===== config.mk =====
export PLATFORM = asap7
export DESIGN_NAME = fft_stage_ctrl
export DESIGN_NICKNAME = d
export VERILOG_FILES = /design/src/rtl/fft_stage_ctrl.sv
export SDC_FILE = /design/constraint.sdc
export NUM_CORES = 1
export LEC_CHECK = 0
export BUFFER_PORTS_ARGS = -buffer_cell BUFx2_ASAP7_75t_R
export CAP_MARGIN = 25
export CORE_UTILIZATION = 55
export CORNER = TC
export CTS_CLUSTER_DIAMETER = 30
export DETAILED_ROUTE_END_ITERATION = 10
export MAX_ROUTING_LAYER = M5
export PLACE_DENSITY = 0.88
export SLEW_MARGIN = 5
export SYNTH_ARGS = -nofsm -noshare
export SYNTH_HDL_FRONTEND = slang
export SYNTH_SLANG_ARGS = --single-unit

===== constraint.sdc =====
# times in ps, capacitances in fF
create_clock -name clk -period 490 [get_ports clk]
set_clock_uncertainty 15 [all_clocks]
set_input_delay 73.5 -clock clk [delete_from_list [all_inputs] [get_ports clk]]
set_output_delay 73.5 -clock clk [all_outputs]
set_load 2 [all_outputs]

===== src/rtl/fft_stage_ctrl.sv =====
// Sequencer for an in-place 512-point radix-2 DIT FFT: 9 stages x 256 butterflies, one per cycle.
// Reads issue one cycle after start; writes trail reads by BF_LAT cycles; no backpressure.
module fft_stage_ctrl #(
    parameter int BF_LAT = 2
) (
    input  logic       clk,
    input  logic       rst,
    input  logic       start,
    output logic       busy,
    output logic       done,
    output logic [3:0] stage,
    output logic       rd_en,
    output logic [8:0] rd_addr1,
    output logic [8:0] rd_addr2,
    output logic [7:0] tw_addr,
    output logic       wr_en,
    output logic [8:0] wr_addr1,
    output logic [8:0] wr_addr2
);

    typedef enum logic [1:0] {IDLE, READ, DRAIN, DONE} state_t;

    typedef struct packed {
        logic [8:0] a1;
        logic [8:0] a2;
        logic [7:0] tw;
    } addr_t;

    state_t     state;
    logic [7:0] b;
    logic [3:0] dcnt;

    logic       vld_pipe [BF_LAT];
    logic [8:0] a1_pipe  [BF_LAT];
    logic [8:0] a2_pipe  [BF_LAT];

    function automatic addr_t gen_addr(input logic [3:0] s, input logic [7:0] bi);
        logic [8:0] bw;
        logic [8:0] half;
        logic [8:0] pos;
        addr_t      r;
        bw   = {1'b0, bi};
        half = 9'd1 << s;
        pos  = bw & (half - 9'd1);
        r.a1 = ((bw >> s) << (s + 4'd1)) | pos;
        r.a2 = r.a1 + half;
        r.tw = 8'(pos << (4'd8 - s));
        return r;
    endfunction

    always_ff @(posedge clk) begin
        if (rst) begin
            state    <= IDLE;
            b        <= '0;
            dcnt     <= '0;
            busy     <= 1'b0;
            done     <= 1'b0;
            stage    <= '0;
            rd_en    <= 1'b0;
            rd_addr1 <= '0;
            rd_addr2 <= '0;
            tw_addr  <= '0;
        end else begin
            done <= 1'b0;
            case (state)
                IDLE: begin
                    if (start) begin
                        state <= READ;
                        busy  <= 1'b1;
                        rd_en <= 1'b1;
                        stage <= '0;
                        b     <= '0;
                        {rd_addr1, rd_addr2, tw_addr} <= gen_addr(4'd0, 8'd0);
                    end
                end
                READ: begin
                    if (b == 8'd255) begin
                        state <= DRAIN;
                        rd_en <= 1'b0;
                        dcnt  <= '0;
                        {rd_addr1, rd_addr2, tw_addr} <= '0;
                    end else begin
                        b <= b + 8'd1;
                        {rd_addr1, rd_addr2, tw_addr} <= gen_addr(stage, b + 8'd1);
                    end
                end
                DRAIN: begin
                    // Last write of the stage must land before the next stage reads it back.
                    if (dcnt == 4'(BF_LAT)) begin
                        if (stage == 4'd8) begin
                            state <= DONE;
                            busy  <= 1'b0;
                            done  <= 1'b1;
                        end else begin
                            state <= READ;
                            stage <= stage + 4'd1;
                            b     <= '0;
                            rd_en <= 1'b1;
                            {rd_addr1, rd_addr2, tw_addr} <= gen_addr(stage + 4'd1, 8'd0);
                        end
                    end else begin
                        dcnt <= dcnt + 4'd1;
                    end
                end
                DONE: begin
                    stage <= '0;
                    state <= IDLE;
                end
                default: state <= IDLE;
            endcase
        end
    end

    always_ff @(posedge clk) begin
        if (rst) begin
            for (int i = 0; i < BF_LAT; i++) begin
                vld_pipe[i] <= 1'b0;
                a1_pipe[i]  <= '0;
                a2_pipe[i]  <= '0;
            end
        end else begin
            vld_pipe[0] <= rd_en;
            a1_pipe[0]  <= rd_addr1;
            a2_pipe[0]  <= rd_addr2;
            for (int i = 1; i < BF_LAT; i++) begin
                vld_pipe[i] <= vld_pipe[i-1];
                a1_pipe[i]  <= a1_pipe[i-1];
                a2_pipe[i]  <= a2_pipe[i-1];
            end
        end
    end

    assign wr_en    = vld_pipe[BF_LAT-1];
    assign wr_addr1 = a1_pipe[BF_LAT-1];
    assign wr_addr2 = a2_pipe[BF_LAT-1];

endmodule


===== asap7_excerpts/config.mk =====
# Some lines of asap7/config.mk
# A value set with ?= is a default, which the design's own settings replace.
export DONT_USE_CELLS          = *x1p*_ASAP7* *xp*_ASAP7*
export DONT_USE_CELLS          += SDF* ICG*
export MIN_ROUTING_LAYER       ?= M2
export MIN_CLK_ROUTING_LAYER   ?= M4
export MAX_ROUTING_LAYER       ?= M7

===== asap7_excerpts/tech.lef =====
# Some lines of asap7/lef/asap7_tech_1x_201209.lef
LAYER M2
  TYPE ROUTING ;
  DIRECTION HORIZONTAL ;
  WIDTH 0.018 ;
  PITCH 0.045 0.036 ;
END M2
LAYER M3
  TYPE ROUTING ;
  DIRECTION VERTICAL ;
  PITCH 0.036 ;
  WIDTH 0.018 ;
END M3
LAYER M4
  TYPE ROUTING ;
  DIRECTION HORIZONTAL ;
  PITCH 0.048 ;
  WIDTH 0.024 ;
END M4
LAYER M5
  TYPE ROUTING ;
  DIRECTION VERTICAL ;
  PITCH 0.048 ;
  WIDTH 0.024 ;
END M5
LAYER M6
  TYPE ROUTING ;
  DIRECTION HORIZONTAL ;
  PITCH 0.064 ;
  WIDTH 0.032 ;
END M6
LAYER M7
  TYPE ROUTING ;
  DIRECTION VERTICAL ;
  PITCH 0.064 ;
  WIDTH 0.032 ;
  TYPE ROUTING ;
  DIRECTION VERTICAL ;
END M7
# Some lines of asap7/lef/asap7sc7p5t_28_R_1x_220121a.lef
SITE asap7sc7p5t
  CLASS CORE ;
  SIZE 0.054 BY 0.270 ;
END asap7sc7p5t

===== asap7_excerpts/setRC.tcl =====
# Some lines of asap7/setRC.tcl
# Resistance in kohm and capacitance in fF, per um of wire. Final timing uses extracted values instead.
set_layer_rc -layer M2 -resistance 4.62311E-02 -capacitance 1.84542E-01
set_layer_rc -layer M3 -resistance 3.63251E-02 -capacitance 1.53955E-01
set_layer_rc -layer M4 -resistance 2.03083E-02 -capacitance 1.89434E-01
set_layer_rc -layer M5 -resistance 1.93005E-02 -capacitance 1.71593E-01
set_layer_rc -layer M6 -resistance 1.18619E-02 -capacitance 1.76146E-01
set_layer_rc -layer M7 -resistance 1.25311E-02 -capacitance 1.47030E-01
set_wire_rc -signal -resistance 3.23151E-02 -capacitance 1.73323E-01
set_wire_rc -clock -resistance 5.13971E-02 -capacitance 1.44549E-01

===== asap7_excerpts/cells.lib =====
/* Parts of the Liberty data used for synthesis and timing (excerpt, values as in the source). It
   holds, for a selection of cell families, the type with the most total area after synthesis (run
   1). Some cells of the worst setup path after layout (run 1) are included. Delay tables are given
   for some arcs of that path, cut to the rows and columns near its slews and loads. Where several
   tables fit an arc's edges, the slowest sets its delay; tables that set no delay on this path are
   left out. Further tables are examples, with their first few index points only. Units and nominal
   conditions, the same in each file, are given once. Other cells, attributes and tables are
   omitted. */
/* asap7/lib/NLDM/asap7sc7p5t_AO_RVT_TT_nldm_211120.lib.gz */
library (asap7sc7p5t_AO_RVT_TT_nldm_211120) {
  delay_model : table_lookup;
  capacitive_load_unit (1,ff);
  leakage_power_unit : "1pW";
  time_unit : "1ps";
  voltage_unit : "1V";
  nom_temperature : 25;
  nom_voltage : 0.7;
  operating_conditions (PVT_0P7V_25C) {
    process : 1;
    temperature : 25;
    voltage : 0.7;
  }
  lu_table_template (delay_template_7x7_x1) {
    variable_1 : input_net_transition;
    variable_2 : total_output_net_capacitance;
  }
  cell (AO21x1_ASAP7_75t_R) {
    area : 0.08748;
    leakage_power () {
      value : 121.333;
    }
    pin (Y) {
      direction : output;
      function : "(A1 * A2) + (B)";
      max_capacitance : 46.08;
      timing () {
        related_pin : "A1";
        timing_sense : positive_unate;
        timing_type : combinational;
        cell_fall (delay_template_7x7_x1) {
          index_1 ("5, 10, 20, 40");
          index_2 ("0.72, 1.44, 2.88");
          values ( \
            "19.7031, 22.7409, 27.9998", \
            "21.1685, 24.2102, 29.479", \
            "24.4273, 27.4572, 32.7291", \
            "29.9196, 33.0527, 38.3962" \
          );
        }
      }
    }
    pin (A1) {
      direction : input;
      capacitance : 0.556025;
    }
    pin (A2) {
      direction : input;
      capacitance : 0.57002;
    }
    pin (B) {
      direction : input;
      capacitance : 0.570737;
    }
  }
}
/* asap7/lib/NLDM/asap7sc7p5t_INVBUF_RVT_TT_nldm_220122.lib.gz */
library (asap7sc7p5t_INVBUF_RVT_TT_nldm_211120) {
  lu_table_template (delay_template_7x7_x1) {
    variable_1 : input_net_transition;
    variable_2 : total_output_net_capacitance;
  }
  cell (INVx1_ASAP7_75t_R) {
    area : 0.04374;
    pin (Y) {
      direction : output;
      function : "!A";
      max_capacitance : 46.08;
      timing () {
        related_pin : "A";
        timing_sense : negative_unate;
        timing_type : combinational;
        cell_fall (delay_template_7x7_x1) {
          index_1 ("20, 40");
          index_2 ("5.76, 11.52, 23.04, 46.08");
          values ( \
            "27.697, 46.399, 83.5346, 158.105", \
            "35.049, 53.655, 90.7296, 165.181" \
          );
        }
      }
    }
    pin (A) {
      direction : input;
      capacitance : 0.619928;
    }
  }
}
/* asap7/lib/NLDM/asap7sc7p5t_OA_RVT_TT_nldm_211120.lib.gz */
library (asap7sc7p5t_OA_RVT_TT_nldm_211120) {
  lu_table_template (delay_template_7x7_x1) {
    variable_1 : input_net_transition;
    variable_2 : total_output_net_capacitance;
  }
  cell (OA211x2_ASAP7_75t_R) {
    area : 0.11664;
    pin (Y) {
      direction : output;
      function : "(A1 * B * C) + (A2 * B * C)";
      max_capacitance : 92.16;
      timing () {
        related_pin : "B";
        timing_sense : positive_unate;
        timing_type : combinational;
        when : "(A1 * A2 * C)";
        cell_fall (delay_template_7x7_x1) {
          index_1 ("10, 20");
          index_2 ("1.44, 2.88");
          values ( \
            "36.8354, 40.8781", \
            "40.1358, 44.159" \
          );
        }
      }
    }
    pin (A1) {
      direction : input;
      capacitance : 0.488092;
    }
    pin (A2) {
      direction : input;
      capacitance : 0.516908;
    }
    pin (B) {
      direction : input;
      capacitance : 0.393812;
    }
    pin (C) {
      direction : input;
      capacitance : 0.404454;
    }
  }
}
/* asap7/lib/NLDM/asap7sc7p5t_SEQ_RVT_TT_nldm_220123.lib */
library (asap7sc7p5t_SEQ_RVT_TT_nldm_220123) {
  power_lut_template (passive_power_template_7x1) {
    variable_1 : input_transition_time;
  }
  cell (DFFHQNx1_ASAP7_75t_R) {
    area : 0.2916;
    leakage_power () {
      value : 229.737;
    }
    pin (QN) {
      direction : output;
      function : "IQN";
      max_capacitance : 46.08;
    }
    pin (CLK) {
      direction : input;
      capacitance : 0.474736;
      internal_power () {
        when : "(!D * !QN)";
        fall_power (passive_power_template_7x1) {
          index_1 ("5, 10, 20");
          values ( \
            "0.573837, 0.570405, 0.564506" \
          );
        }
      }
    }
    pin (D) {
      direction : input;
      capacitance : 0.558822;
    }
    ff (IQN,IQNN) {
      clocked_on : "CLK";
      next_state : "!D";
    }
  }
}
/* asap7/lib/NLDM/asap7sc7p5t_SIMPLE_RVT_TT_nldm_211120.lib.gz */
library (asap7sc7p5t_SIMPLE_RVT_TT_nldm_211120) {
  lu_table_template (delay_template_7x7_x1) {
    variable_1 : input_net_transition;
    variable_2 : total_output_net_capacitance;
  }
  cell (NOR2x1_ASAP7_75t_R) {
    area : 0.08748;
    leakage_power () {
      value : 82.0628;
    }
    pin (Y) {
      direction : output;
      function : "(!A * !B)";
      max_capacitance : 46.08;
    }
    pin (A) {
      direction : input;
      capacitance : 1.00136;
    }
    pin (B) {
      direction : input;
      capacitance : 1.01718;
    }
  }
  cell (OR3x1_ASAP7_75t_R) {
    area : 0.08748;
    pin (Y) {
      direction : output;
      function : "(A) + (B) + (C)";
      max_capacitance : 46.08;
      timing () {
        related_pin : "C";
        timing_sense : positive_unate;
        timing_type : combinational;
        cell_fall (delay_template_7x7_x1) {
          index_1 ("5, 10, 20");
          index_2 ("1.44, 2.88, 5.76");
          values ( \
            "31.5357, 37.4773, 47.77", \
            "32.6708, 38.621, 48.8835", \
            "34.7543, 40.6799, 50.9759" \
          );
        }
      }
    }
    pin (A) {
      direction : input;
      capacitance : 0.591509;
    }
    pin (B) {
      direction : input;
      capacitance : 0.553062;
    }
    pin (C) {
      direction : input;
      capacitance : 0.553348;
    }
  }
}

# After elaboration in Yosys (flattened, before gate mapping)
# Memories as Yosys holds them, arrays and structs flattened.
# Index checks and enable logic that the tools add are counted.
[totals]
romBits = 0
ram_bits = 38
word_cells = 115
register_bits = 47
latchBits = 0
n_memories = 3
[classes]
n_lt_le_gt_ge = 0
n_eq_ne = 13
bitwise_logic = 10
muxes = 49
shifts = 8
div_mod_pow = 0
n_addsub = 9
multipliers = 0
reduce_logical = 13
[mem_list]
columns = ["name", "depth", "width", "read_ports", "rd_ports_with_merged_regs", "write_ports", "line", "rtl"]
rows = [
  ["a1_pipe", 2, 9, 2, 0, 2, "34", "logic [8:0] a1_pipe [BF_LAT];"],
  ["a2_pipe", 2, 9, 2, 0, 2, "35", "logic [8:0] a2_pipe [BF_LAT];"],
  ["vld_pipe", 2, 1, 2, 0, 2, "33", "logic vld_pipe [BF_LAT];"],
]
[op_table]
columns = ["operator", "count"]
rows = [
  ["2-to-1 mux 9 bit", 12],
  ["2-to-1 mux 8 bit", 7],
  ["one-hot mux 9 bit (3 select lines)", 2],
  ["one-hot mux 8 bit (3 select lines)", 2],
  ["2-to-1 mux 4 bit", 5],
  ["adder 9 bit", 2],
  ["<< shifter 1 x 4 -> 9 bit (first input constant)", 2],
  ["<< shifter 9 x 4 -> 9 bit", 2],
  ["!= test 2 bit (second input constant)", 7],
  ["adder 4 x 1 -> 4 bit (second input constant)", 3],
  ["2-to-1 mux 1 bit", 12],
  ["one-hot mux 4 bit (3 select lines)", 1],
  ["AND reduction 4 bit", 3],
  ["AND reduction 5 bit", 2],
  ["AND 8 x 9 -> 9 bit", 1],
  ["OR 9 bit", 1],
  ["<< shifter 9 x 4 -> 8 bit", 1],
  ["right shift 1 x 4 -> 9 bit (first input constant)", 1],
  ["right shift 8 x 4 -> 9 bit", 1],
  ["subtractor 9 x 1 -> 9 bit (second input constant)", 1],
  ["adder 8 x 1 -> 8 bit (second input constant)", 1],
  ["== test 8 bit (second input constant)", 1],
  ["2-to-1 mux 2 bit", 4],
  ["one-hot mux 2 bit (4 select lines)", 1],
  ["other kinds (16)", 27],
]

# Longest topological paths before layout
# Gate-level depths: netlist (run 1).
[logic_depth]
word_depth = 7
depth_mapped = 10
mapped_depth_nobuf = 8

# Least setup slack after synthesis (run 1)
# Ideal clock, no wire load.
[synth_path]
path_kind = "flip-flop to flip-flop"
start = "register b[4]"
end = "register rd_addr2[3]"
path_stages_with_launch = 10
n_path_buf = 1
arrival_ps = 355.5
path_slack_ps = 99.4
required_time_ps = 454.9
setup_time_ps = 20.1
path_cell_list = "DFFHQNx1 > BUFx6f > OR5x1 > OA211x2 > OR4x1 > OA211x2 > AO33x2 > OR3x1 > NAND2x1 > OA211x2"
[synth_between]
elab_chain_cells = 7
elab_cells_between_ends = 8
classes_between = "add/sub (2); eq/ne (1); shift (2); mux (2); bitwise (1)"
[synth_lines]
columns = ["item", "line", "rtl"]
rows = [
  ["start, declared", "30", "logic [7:0] b;"],
  ["start signal, assigned", "83", "b <= b + 8'd1;"],
  ["adder 8 x 1 -> 8 bit", "84", "{rd_addr1, rd_addr2, tw_addr} <= gen_addr(stage, b + 8'd1);"],
  ["right shift 8 x 4 -> 9 bit", "45", "r.a1 = ((bw >> s) << (s + 4'd1)) | pos;"],
  ["<< shifter 9 x 4 -> 9 bit", "45", ""],
  ["OR 9 bit", "45", ""],
  ["adder 9 bit", "46", "r.a2 = r.a1 + half;"],
  ["2-to-1 mux 9 bit (*)", "77", "if (b == 8'd255) begin"],
  ["one-hot mux 9 bit (3 select lines) (*)", "65", "case (state)"],
  ["end signal, assigned", "73", "{rd_addr1, rd_addr2, tw_addr} <= gen_addr(4'd0, 8'd0);"],
  ["end signal, assigned", "84", ""],
  ["end signal, assigned", "99", "{rd_addr1, rd_addr2, tw_addr} <= gen_addr(stage + 4'd1, 8'd0);"],
  ["end, declared", "14", "output logic [8:0] rd_addr2,"],
]
# Mark *: on every way between the ends. The rest lies on a longest branch, timed or not.
# A chain may end at the register's enable or synchronous reset.

# Worst setup path after layout (run 1)
[layout_path]
start = "register stage[0]"
end = "register rd_addr1[3]"
[layout_between]
elab_chain_cells = 6
elab_cells_between_ends = 17
classes_between = "add/sub (3); eq/ne (2); shift (5); mux (4); bitwise (2); reduce/logical (1)"
[layout_lines]
columns = ["item", "line", "rtl"]
rows = [
  ["start, declared", "11", "output logic [3:0] stage,"],
  ["start signal, assigned", "96", "stage <= stage + 4'd1;"],
  ["adder 4 x 1 -> 4 bit or << shifter 1 x 4 -> 9 bit (tied branches)", "45, 99, 43", ""],
  ["adder 4 x 1 -> 4 bit (tied with other cells)", "45", ""],
  ["<< shifter 9 x 4 -> 9 bit or AND 8 x 9 -> 9 bit (tied branches)", "45, 44", ""],
  ["2-to-1 mux 9 bit or OR 9 bit (tied branches)", "90, 45", ""],
  ["2-to-1 mux 9 bit (on tied branches)", "89, 77", ""],
  ["one-hot mux 9 bit (3 select lines)", "65", ""],
  ["end signal, assigned", "73", ""],
  ["end signal, assigned", "84", ""],
  ["end signal, assigned", "99", ""],
  ["end, declared", "13", "output logic [8:0] rd_addr1,"],
]
# Parallel ways exist; a longest one is shown, timed or not. The select of a mux whose other input is x is not followed.

# Use of the excerpt's cells after synthesis (run 1)
[synth_cells_by_type]
columns = ["cell_type", "count", "total_area_um2"]
rows = [
  ["DFFHQNx1", 85, 24.786],
  ["NOR2x1", 68, 5.949],
  ["AO21x1", 47, 4.112],
  ["INVx1", 68, 2.974],
  ["OR3x1", 34, 2.974],
  ["OA211x2", 17, 1.983],
  ["other types (39)", 266, 28.416],
  ["all cells", 585, 71.194],
]

# Slew, load and delay along the final worst setup path (run 1)
# With extracted wires. A load is pins plus wire; the timer also models wire resistance, so a delay can differ from the table's value at that load.
[layout_path_start]
path_kind = "flip-flop to flip-flop"
launch_clk_at_ps = 66.7
[layout_path_arcs]
columns = ["cell_type", "pins", "edges", "input_wire_delay_ps", "input_slew_ps", "load_cap_fF", "arc_delay_ps"]
rows = [
  ["DFFHQNx1", "CLK->QN", "rise->rise", 0.0, 30.1, 1.86, 61.7],
  ["INVx1", "A->Y", "rise->fall", 0.1, 28.6, 13.53, 55.2],
  ["OA211x2", "C->Y", "fall->fall", 1.0, 100.0, 1.41, 69.6],
  ["OR4x1", "C->Y", "fall->fall", 0.1, 17.3, 0.54, 37.5],
  ["OA211x2", "B->Y", "fall->fall", 0.0, 13.0, 2.43, 40.5],
  ["AO33x2", "A2->Y", "fall->fall", 0.2, 19.1, 1.40, 43.7],
  ["OR3x1", "C->Y", "fall->fall", 0.1, 15.7, 1.70, 34.9],
  ["AO21x1", "A1->Y", "fall->fall", 0.1, 19.3, 1.01, 25.4],
  ["AOI21x1", "A2->Y", "fall->rise", 0.0, 13.2, 0.82, 12.8],
]
[layout_capture]
arrival_ps = 449.7
required_time_ps = 525.9
path_slack_ps = 76.2

==> impl_metrics.py, run 1 <==
metrics = {
    "run_status": {
        "status": "completed",
    },
    "synthesis": {
        "yosys_register_bits": 85,
        "syn-cell-area_sq_um": 71.19,
        "share_of_synthesized_flip_flops_with_an_asynchronous_set_or_reset_pct": 0,
        "synth_fp_nets": 588,
        "postSynthAreaPerCell_sq_um": 0.1217,
        "synth_instances": 585,
        "synthesis.yosys.warnings": 1,
        "seq_area_frac_synth_pct": 34.81,
        "synth_ff_type": "DFFHQNx1",
        "synth.distinct_cells": 45,
    },
    "placed_design": {
        "gp_congestion": 0.7888,
        "dp_hpwl_microns": 1032,
        "buffer_ports.inserted": 54,
    },
    "power": {
        "p_int_uw": 301.8,
        "switching_share_pct": 32.87,
        "share_seq_of_total_power_pct": 50.7,
        "power_density_nw_per_um2": 5888,
        "switching_power_uw": 147.8,
        "combPwrFrac_pct": 19.3,
        "irDropWorstVdd_uv": 1997,
        "share_clk_of_total_power_pct": 30.0,
        "total_leakage_power_nw": 74.02,
    },
    "floorplanning": {
        "boundaryPins": 55,
        "die_ht_microns": 13.38,
        "fp.dieW_microns": 13.38,
        "std_cell_rows": 41,
        "die_area_sq_um": 178.9,
        "core_region_area_sq_um": 125.5,
        "start_util_pct": 56.71,
    },
    "critical_path": {
        "start_kind": "flop",
        "cp_cell_sequence": "INVx1 > OA211x2 > OR4x1 > OA211x2 > AO33x2 > OR3x1 > AO21x1 > AOI21x1",
        "critical_path.top_delay_family": "compound AO/OA/AOI/OAI gates",
        "worst-endpoint-required_ps": 526,
        "critical_path_class": "reg -> reg",
        "worst_ep_arrival_time_ps": 450,
        "critical_path.slowest_cell": "OA211x2",
        "critPathMaxStageDelay_ps": 70,
        "crit_path_end_kind": "flop",
        "cp_max_fo": 18,
        "critical_path_buf_inv_count": 1,
        "dominant_cell_type_by_count_on_the_critical_path": "OA211x2",
    },
    "final_layout": {
        "fraction_of_final_layout_cells_sized_beyond_drive_strength_1_pct": 31.38,
        "final_cell_mix": "DFFHQNx1 (85), INVx1 (68), NOR2x1 (68), BUFx2 (54), AO21x1 (47)",
        "layout_commonest_cell": "DFFHQNx1",
        "syn2layout_area_growth_pct": 7.291,
        "design.final.nets": 613,
        "number_of_antenna_cells_inserted": 0,
        "final_util_pct": 60.85,
    },
    "global_routing": {
        "grt.total_usage_pct": 12.56,
        "gr-total-overflow": 0,
        "first_global_vias": 4720,
        "first_pass_grt_wire_length_microns": 2261,
        "grt_max_degree": 44,
    },
    "cts": {
        "cts-root-to-sink-buffers": 2,
        "clock_latency_ps": 69,
        "worst_setup_hold_path_clk_slew_ps": 32,
        "numClockSinks": 85,
        "total_of_hold_buffers_inserted_after_clock_tree_synthesis": 0,
        "cts_inserted_buffers": 9,
        "clk_root_buffer_cell": "BUFx4",
        "post_cts.repair.setup_buffers": 0,
        "htreeDepth": 3,
        "tritoncts": "done",
        "cts-resized-gates": 0,
    },
    "worst_hold_path": {
        "min-delay-path-class": "reg -> reg",
    },
    "routing": {
        "finalWirelength_microns": 1392,
        "drt_pre_antenna_iters": 4,
        "drt.antenna.violating_nets": 0,
        "wl_per_cell_microns": 1.997,
        "dr.first_iter.drc_count": 193,
        "detail_route.drc_violations": 0,
        "route.detailed.vias_per_inst": 7.488,
        "routed-via-count": 5219,
    },
    "timing": {
        "relSlewSlack_pct": 54.92,
        "report.final.slew_viol_count": 0,
        "hold_viol": 0,
        "setup_repair_after_global_routing_missed_its_margin": "false",
        "timing.final.crit_share_pct": 84.44,
        "fmax_mhz": 2417,
        "post-route-min-period_ps": 413.8,
        "setup_failing_eps_final": 0,
        "max_slew.worst_pin.slew_ps": 144.3,
        "aggregate_negative_setup_slack_ps": 0,
    },
    "job": {
        "maxCapViolCount": 0,
    },
}
[Yosys cell counts (4+ instances only)]
| library cell | instances | area, sq um |
|---|---|---|
| OR4x1 | 10 | 1.021 |
| AO32x1 | 8 | 0.9331 |
| XNOR2x2 | 8 | 1.283 |
| OA21x2 | 26 | 2.654 |
| AOI211x1 | 5 | 0.8748 |
| OR2x2 | 13 | 1.137 |
| BUFx6f | 7 | 1.021 |
| BUFx3 | 4 | 0.3499 |
| INVx1 | 68 | 2.974 |
| BUFx2 | 40 | 2.916 |
| NOR2x1 | 68 | 5.949 |
| OR3x1 | 34 | 2.974 |
| OA211x2 | 17 | 1.983 |
| AOI21x1 | 15 | 1.750 |
| OAI22x1 | 6 | 0.8748 |
| AND4x1 | 6 | 0.6124 |
| DFFHQNx1 | 85 | 24.79 |
| AO221x1 | 7 | 1.021 |
| AND2x2 | 27 | 2.362 |
| OAI21x1 | 9 | 1.050 |
| AO21x1 | 47 | 4.112 |
| NAND2x1 | 29 | 2.537 |
| AND3x1 | 15 | 1.312 |
[power groups by stage]
| stage | combinational, mW | clock [mW] | sequential (mW) |
|---|---|---|---|
| after floorplan | 0.0779 | 0 | 0.234 |
| after CTS | 0.0864 | 0.136 | 0.228 |
| final | 0.0866 | 0.135 | 0.228 |
| after global routing | 0.0905 | 0.143 | 0.229 |
| after global placement | 0.0854 | 0 | 0.237 |
| after detailed placement | 0.0862 | 0 | 0.238 |
[sequential cells by signal, indices dropped and copies added (netlist names)]
signal,count
done,1
state,2
b,8
stage,4
a1_pipe,18
busy,1
rd_en,1
vld_pipe,2
a2_pipe,18
dcnt,4
rd_addr2,9
tw_addr,8
rd_addr1,9
[final cells by class]
type	instances	area (sq um)
inverters	69	3.033
repair buffers	70	5.453
clock inverters	7	1.502
flip-flops and latches	85	24.79
multi-input cells	375	38.30
fillers	629	49.15
clock buffers	9	0.9185
well taps	82	2.391
[kinds of logic (layout without fill, tap and decap cells)]
| logic type | Yosys count | count (layout) | synth area share [%] |
|---|---|---|---|
| AOI/OAI and AO/OA | 151 | 151 | 24.08 |
| xor gates and xnor gates | 12 | 12 | 2.724 |
| buffers and inverters | 125 | 155 | 11.39 |
| DFF | 85 | 85 | 34.81 |
| and+or+nand+nor | 212 | 212 | 26.99 |
[routing by layer]
layer	vias to the layer above	share of wire (%)	routed length, microns	global-route usage [%]
M7	-	0	0	-
M6	0	0	0	-
M5	0	2.9	40	2.608
M4	65	13	176	2.898
M3	470	50	702	19.75
M2	2677	34	473	21.58
M1	2007	-	-	-
[final timing paths]
path / start / endpoint / slack [ps] / cells past startpoint
min reg2reg: a2_pipe[0][4] / a2_pipe[0][13] / 28 / 1
max reg2reg: stage[0] / rd_addr1[3] / 76 / 8
min: a2_pipe[0][4] / a2_pipe[0][13] / 28 / 1
max: stage[0] / rd_addr1[3] / 76 / 8
[metrics by stage]
stage	setup WS, ps	instance area (sq um)	total power, mW	hold WS, ps	instances
2_1_floorplan	99.39	71.19	0.3123	33.06	585
3_3_place_gp	86.42	73.96	0.3226	33.83	681
3_5_place_dp	82.33	73.96	0.3237	34.08	681
4_1_cts	79.39	76.38	0.4504	29.58	697
5_1_grt	68.25	76.38	0.4627	30.95	697
6_report	76.25	76.38	0.4497	28.08	697
Note: power is estimated with default switching activity, not from simulation.
==> run 2, diff against run 1 <==
- clock period: 490 -> 430 ps (I/O delays scaled with it)
==> impl_metrics.py, run 2 (synthesized netlist as in run 1, its figures left out) <==
metrics = {
    "floorplanning": {
        "die_area_sq_um": 178.9,
        "die_ht_microns": 13.38,
        "start_util_pct": 56.71,
        "core_region_area_sq_um": 125.5,
        "std_cell_rows": 41,
        "fp.dieW_microns": 13.38,
        "boundaryPins": 55,
    },
    "cts": {
        "post_cts.repair.setup_buffers": 0,
        "cts-resized-gates": 0,
        "cts_inserted_buffers": 9,
        "clk_root_buffer_cell": "BUFx4",
        "worst_setup_hold_path_clk_slew_ps": 30,
        "clock_latency_ps": 67,
        "cts-root-to-sink-buffers": 2,
        "tritoncts": "done",
        "htreeDepth": 3,
        "total_of_hold_buffers_inserted_after_clock_tree_synthesis": 0,
        "numClockSinks": 85,
    },
    "timing": {
        "fmax_mhz": 2510,
        "setup_repair_after_global_routing_missed_its_margin": "false",
        "relSlewSlack_pct": 54.67,
        "aggregate_negative_setup_slack_ps": 0,
        "timing.final.crit_share_pct": 92.66,
        "post-route-min-period_ps": 398.4,
        "hold_viol": 0,
        "report.final.slew_viol_count": 0,
        "worst_hold_slack_ps": 28.49,
        "setup_failing_eps_final": 0,
        "fin_ws_ps": 31.57,
        "max_slew.worst_pin.slew_ps": 145.1,
    },
    "critical_path": {
        "worst-r2r-setup-slack_ps": 32,
        "critical_path_class": "reg -> reg",
        "start_kind": "flop",
        "dominant_cell_type_by_count_on_the_critical_path": "OA211x2",
        "critical_path.slowest_cell": "OR5x1",
        "worst_ep_arrival_time_ps": 435,
        "critPathMaxStageDelay_ps": 71,
        "cp_max_fo": 7,
        "crit_path_end_kind": "flop",
        "worst-endpoint-required_ps": 466,
        "cp_cell_sequence": "OR5x1 > OA211x2 > OR4x1 > OA211x2 > AO33x2 > OR3x1 > AO21x1 > AOI21x1",
    },
    "final_layout": {
        "fraction_of_final_layout_cells_sized_beyond_drive_strength_1_pct": 31.83,
        "final_cell_mix": "DFFHQNx1 (85), INVx1 (68), NOR2x1 (68), BUFx2 (54), AO21x1 (47)",
        "layoutNonFillerInstCount": 701,
        "layout.filler_cells": 598,
        "number_of_antenna_cells_inserted": 0,
        "largestRegisters": "a1_pipe (18), a2_pipe (18)",
        "syn2layout_area_growth_pct": 8.294,
        "layout_commonest_cell": "DFFHQNx1",
        "design.final.nets": 617,
    },
    "power": {
        "irDropWorstVdd_uv": 2735,
        "switching_share_pct": 30.81,
        "share_seq_of_total_power_pct": 49.3,
        "share_clk_of_total_power_pct": 31.7,
        "p_int_uw": 365.1,
        "switching_power_uw": 162.6,
        "total_leakage_power_nw": 75.51,
        "combPwrFrac_pct": 19.0,
        "power_density_nw_per_um2": 6845,
    },
    "placed_design": {
        "dp_worst_setup_slack_ps": 34.34,
        "buffer_ports.inserted": 54,
        "dp_hpwl_microns": 1029,
        "gp_congestion": 0.7833,
        "dp.cells": 685,
    },
    "routing": {
        "drt.antenna.violating_nets": 0,
        "wl_per_cell_microns": 1.959,
        "routed-via-count": 5122,
        "drt_pre_antenna_iters": 6,
        "route.detailed.vias_per_inst": 7.307,
        "detail_route.drc_violations": 0,
        "finalWirelength_microns": 1373,
        "dr.first_iter.drc_count": 169,
    },
    "run_status": {
        "status": "completed",
    },
    "global_routing": {
        "gr-total-overflow": 0,
        "grt_max_degree": 68,
        "first_global_vias": 4806,
        "grt.total_usage_pct": 12.46,
        "first_pass_grt_wire_length_microns": 2258,
    },
    "job": {
        "maxCapViolCount": 0,
    },
    "worst_hold_path": {
        "min-delay-path-class": "reg -> reg",
    },
}
==> run 2: cell count changes in the layout (fill, tap and decap cells not counted), sizes merged <==
cell,change
BUF,+5
INV,-1
==> run 2: metrics by stage <==
stage	util, %	area (sq um)	power, mW
after floorplan	-	71.19	0.3559
after global placement	59.29	74.43	0.3689
after detailed placement	59.29	74.43	0.3703
after CTS	61.42	77.10	0.5280
after global routing	61.42	77.10	0.5401
final	61.42	77.10	0.5277
==> run 2: power groups by stage <==
| stage | combinational [mW] | sequential, mW | clock [mW] |
|---|---|---|---|
| after floorplan | 0.0887 | 0.267 | 0 |
| after global placement | 0.0986 | 0.270 | 0 |
| after detailed placement | 0.0996 | 0.271 | 0 |
| after CTS | 0.0999 | 0.260 | 0.168 |
| after global routing | 0.104 | 0.261 | 0.175 |
| final | 0.100 | 0.260 | 0.167 |
==> run 2: final timing paths <==
kind                    end     startpoint  depth (start not counted)
min          a1_pipe[0][12]  a1_pipe[0][3]                          1
max reg2reg     rd_addr1[3]           b[4]                          8
max             rd_addr1[3]           b[4]                          8
min reg2reg  a1_pipe[0][12]  a1_pipe[0][3]                          1
==> run 2: routing by layer <==
metal | part of all wire [%] | wire, microns | up-vias | track usage (%)
M1 | - | - | 2015 | -
M2 | 33 | 449 | 2632 | 19.90
M3 | 51 | 704 | 418 | 20.61
M4 | 13 | 177 | 57 | 3.277
M5 | 3.1 | 42 | 0 | 2.538
M6 | 0 | 0 | 0 | -
M7 | 0 | 0 | - | -
==> run 2: area by class of cell <==
cell class	instances	area [sq um]	area share, %
Multi-Input combinational cell	375	38.30	49.68
Sequential cell	85	24.79	32.15
Timing Repair Buffer	74	5.919	7.678
Inverter	69	3.033	3.933
Tap cell	82	2.391	3.101
Clock buffer	10	1.356	1.759
Clock inverter	6	1.312	1.702
==> run 2: worst max-delay path, delay by kind of cell (launching register included) <==
| kind | cells | cell delay [ps] |
|---|---|---|
| flops | 1 | 57 |
| simple gates | 3 | 144 |
| compound gates | 5 | 167 |
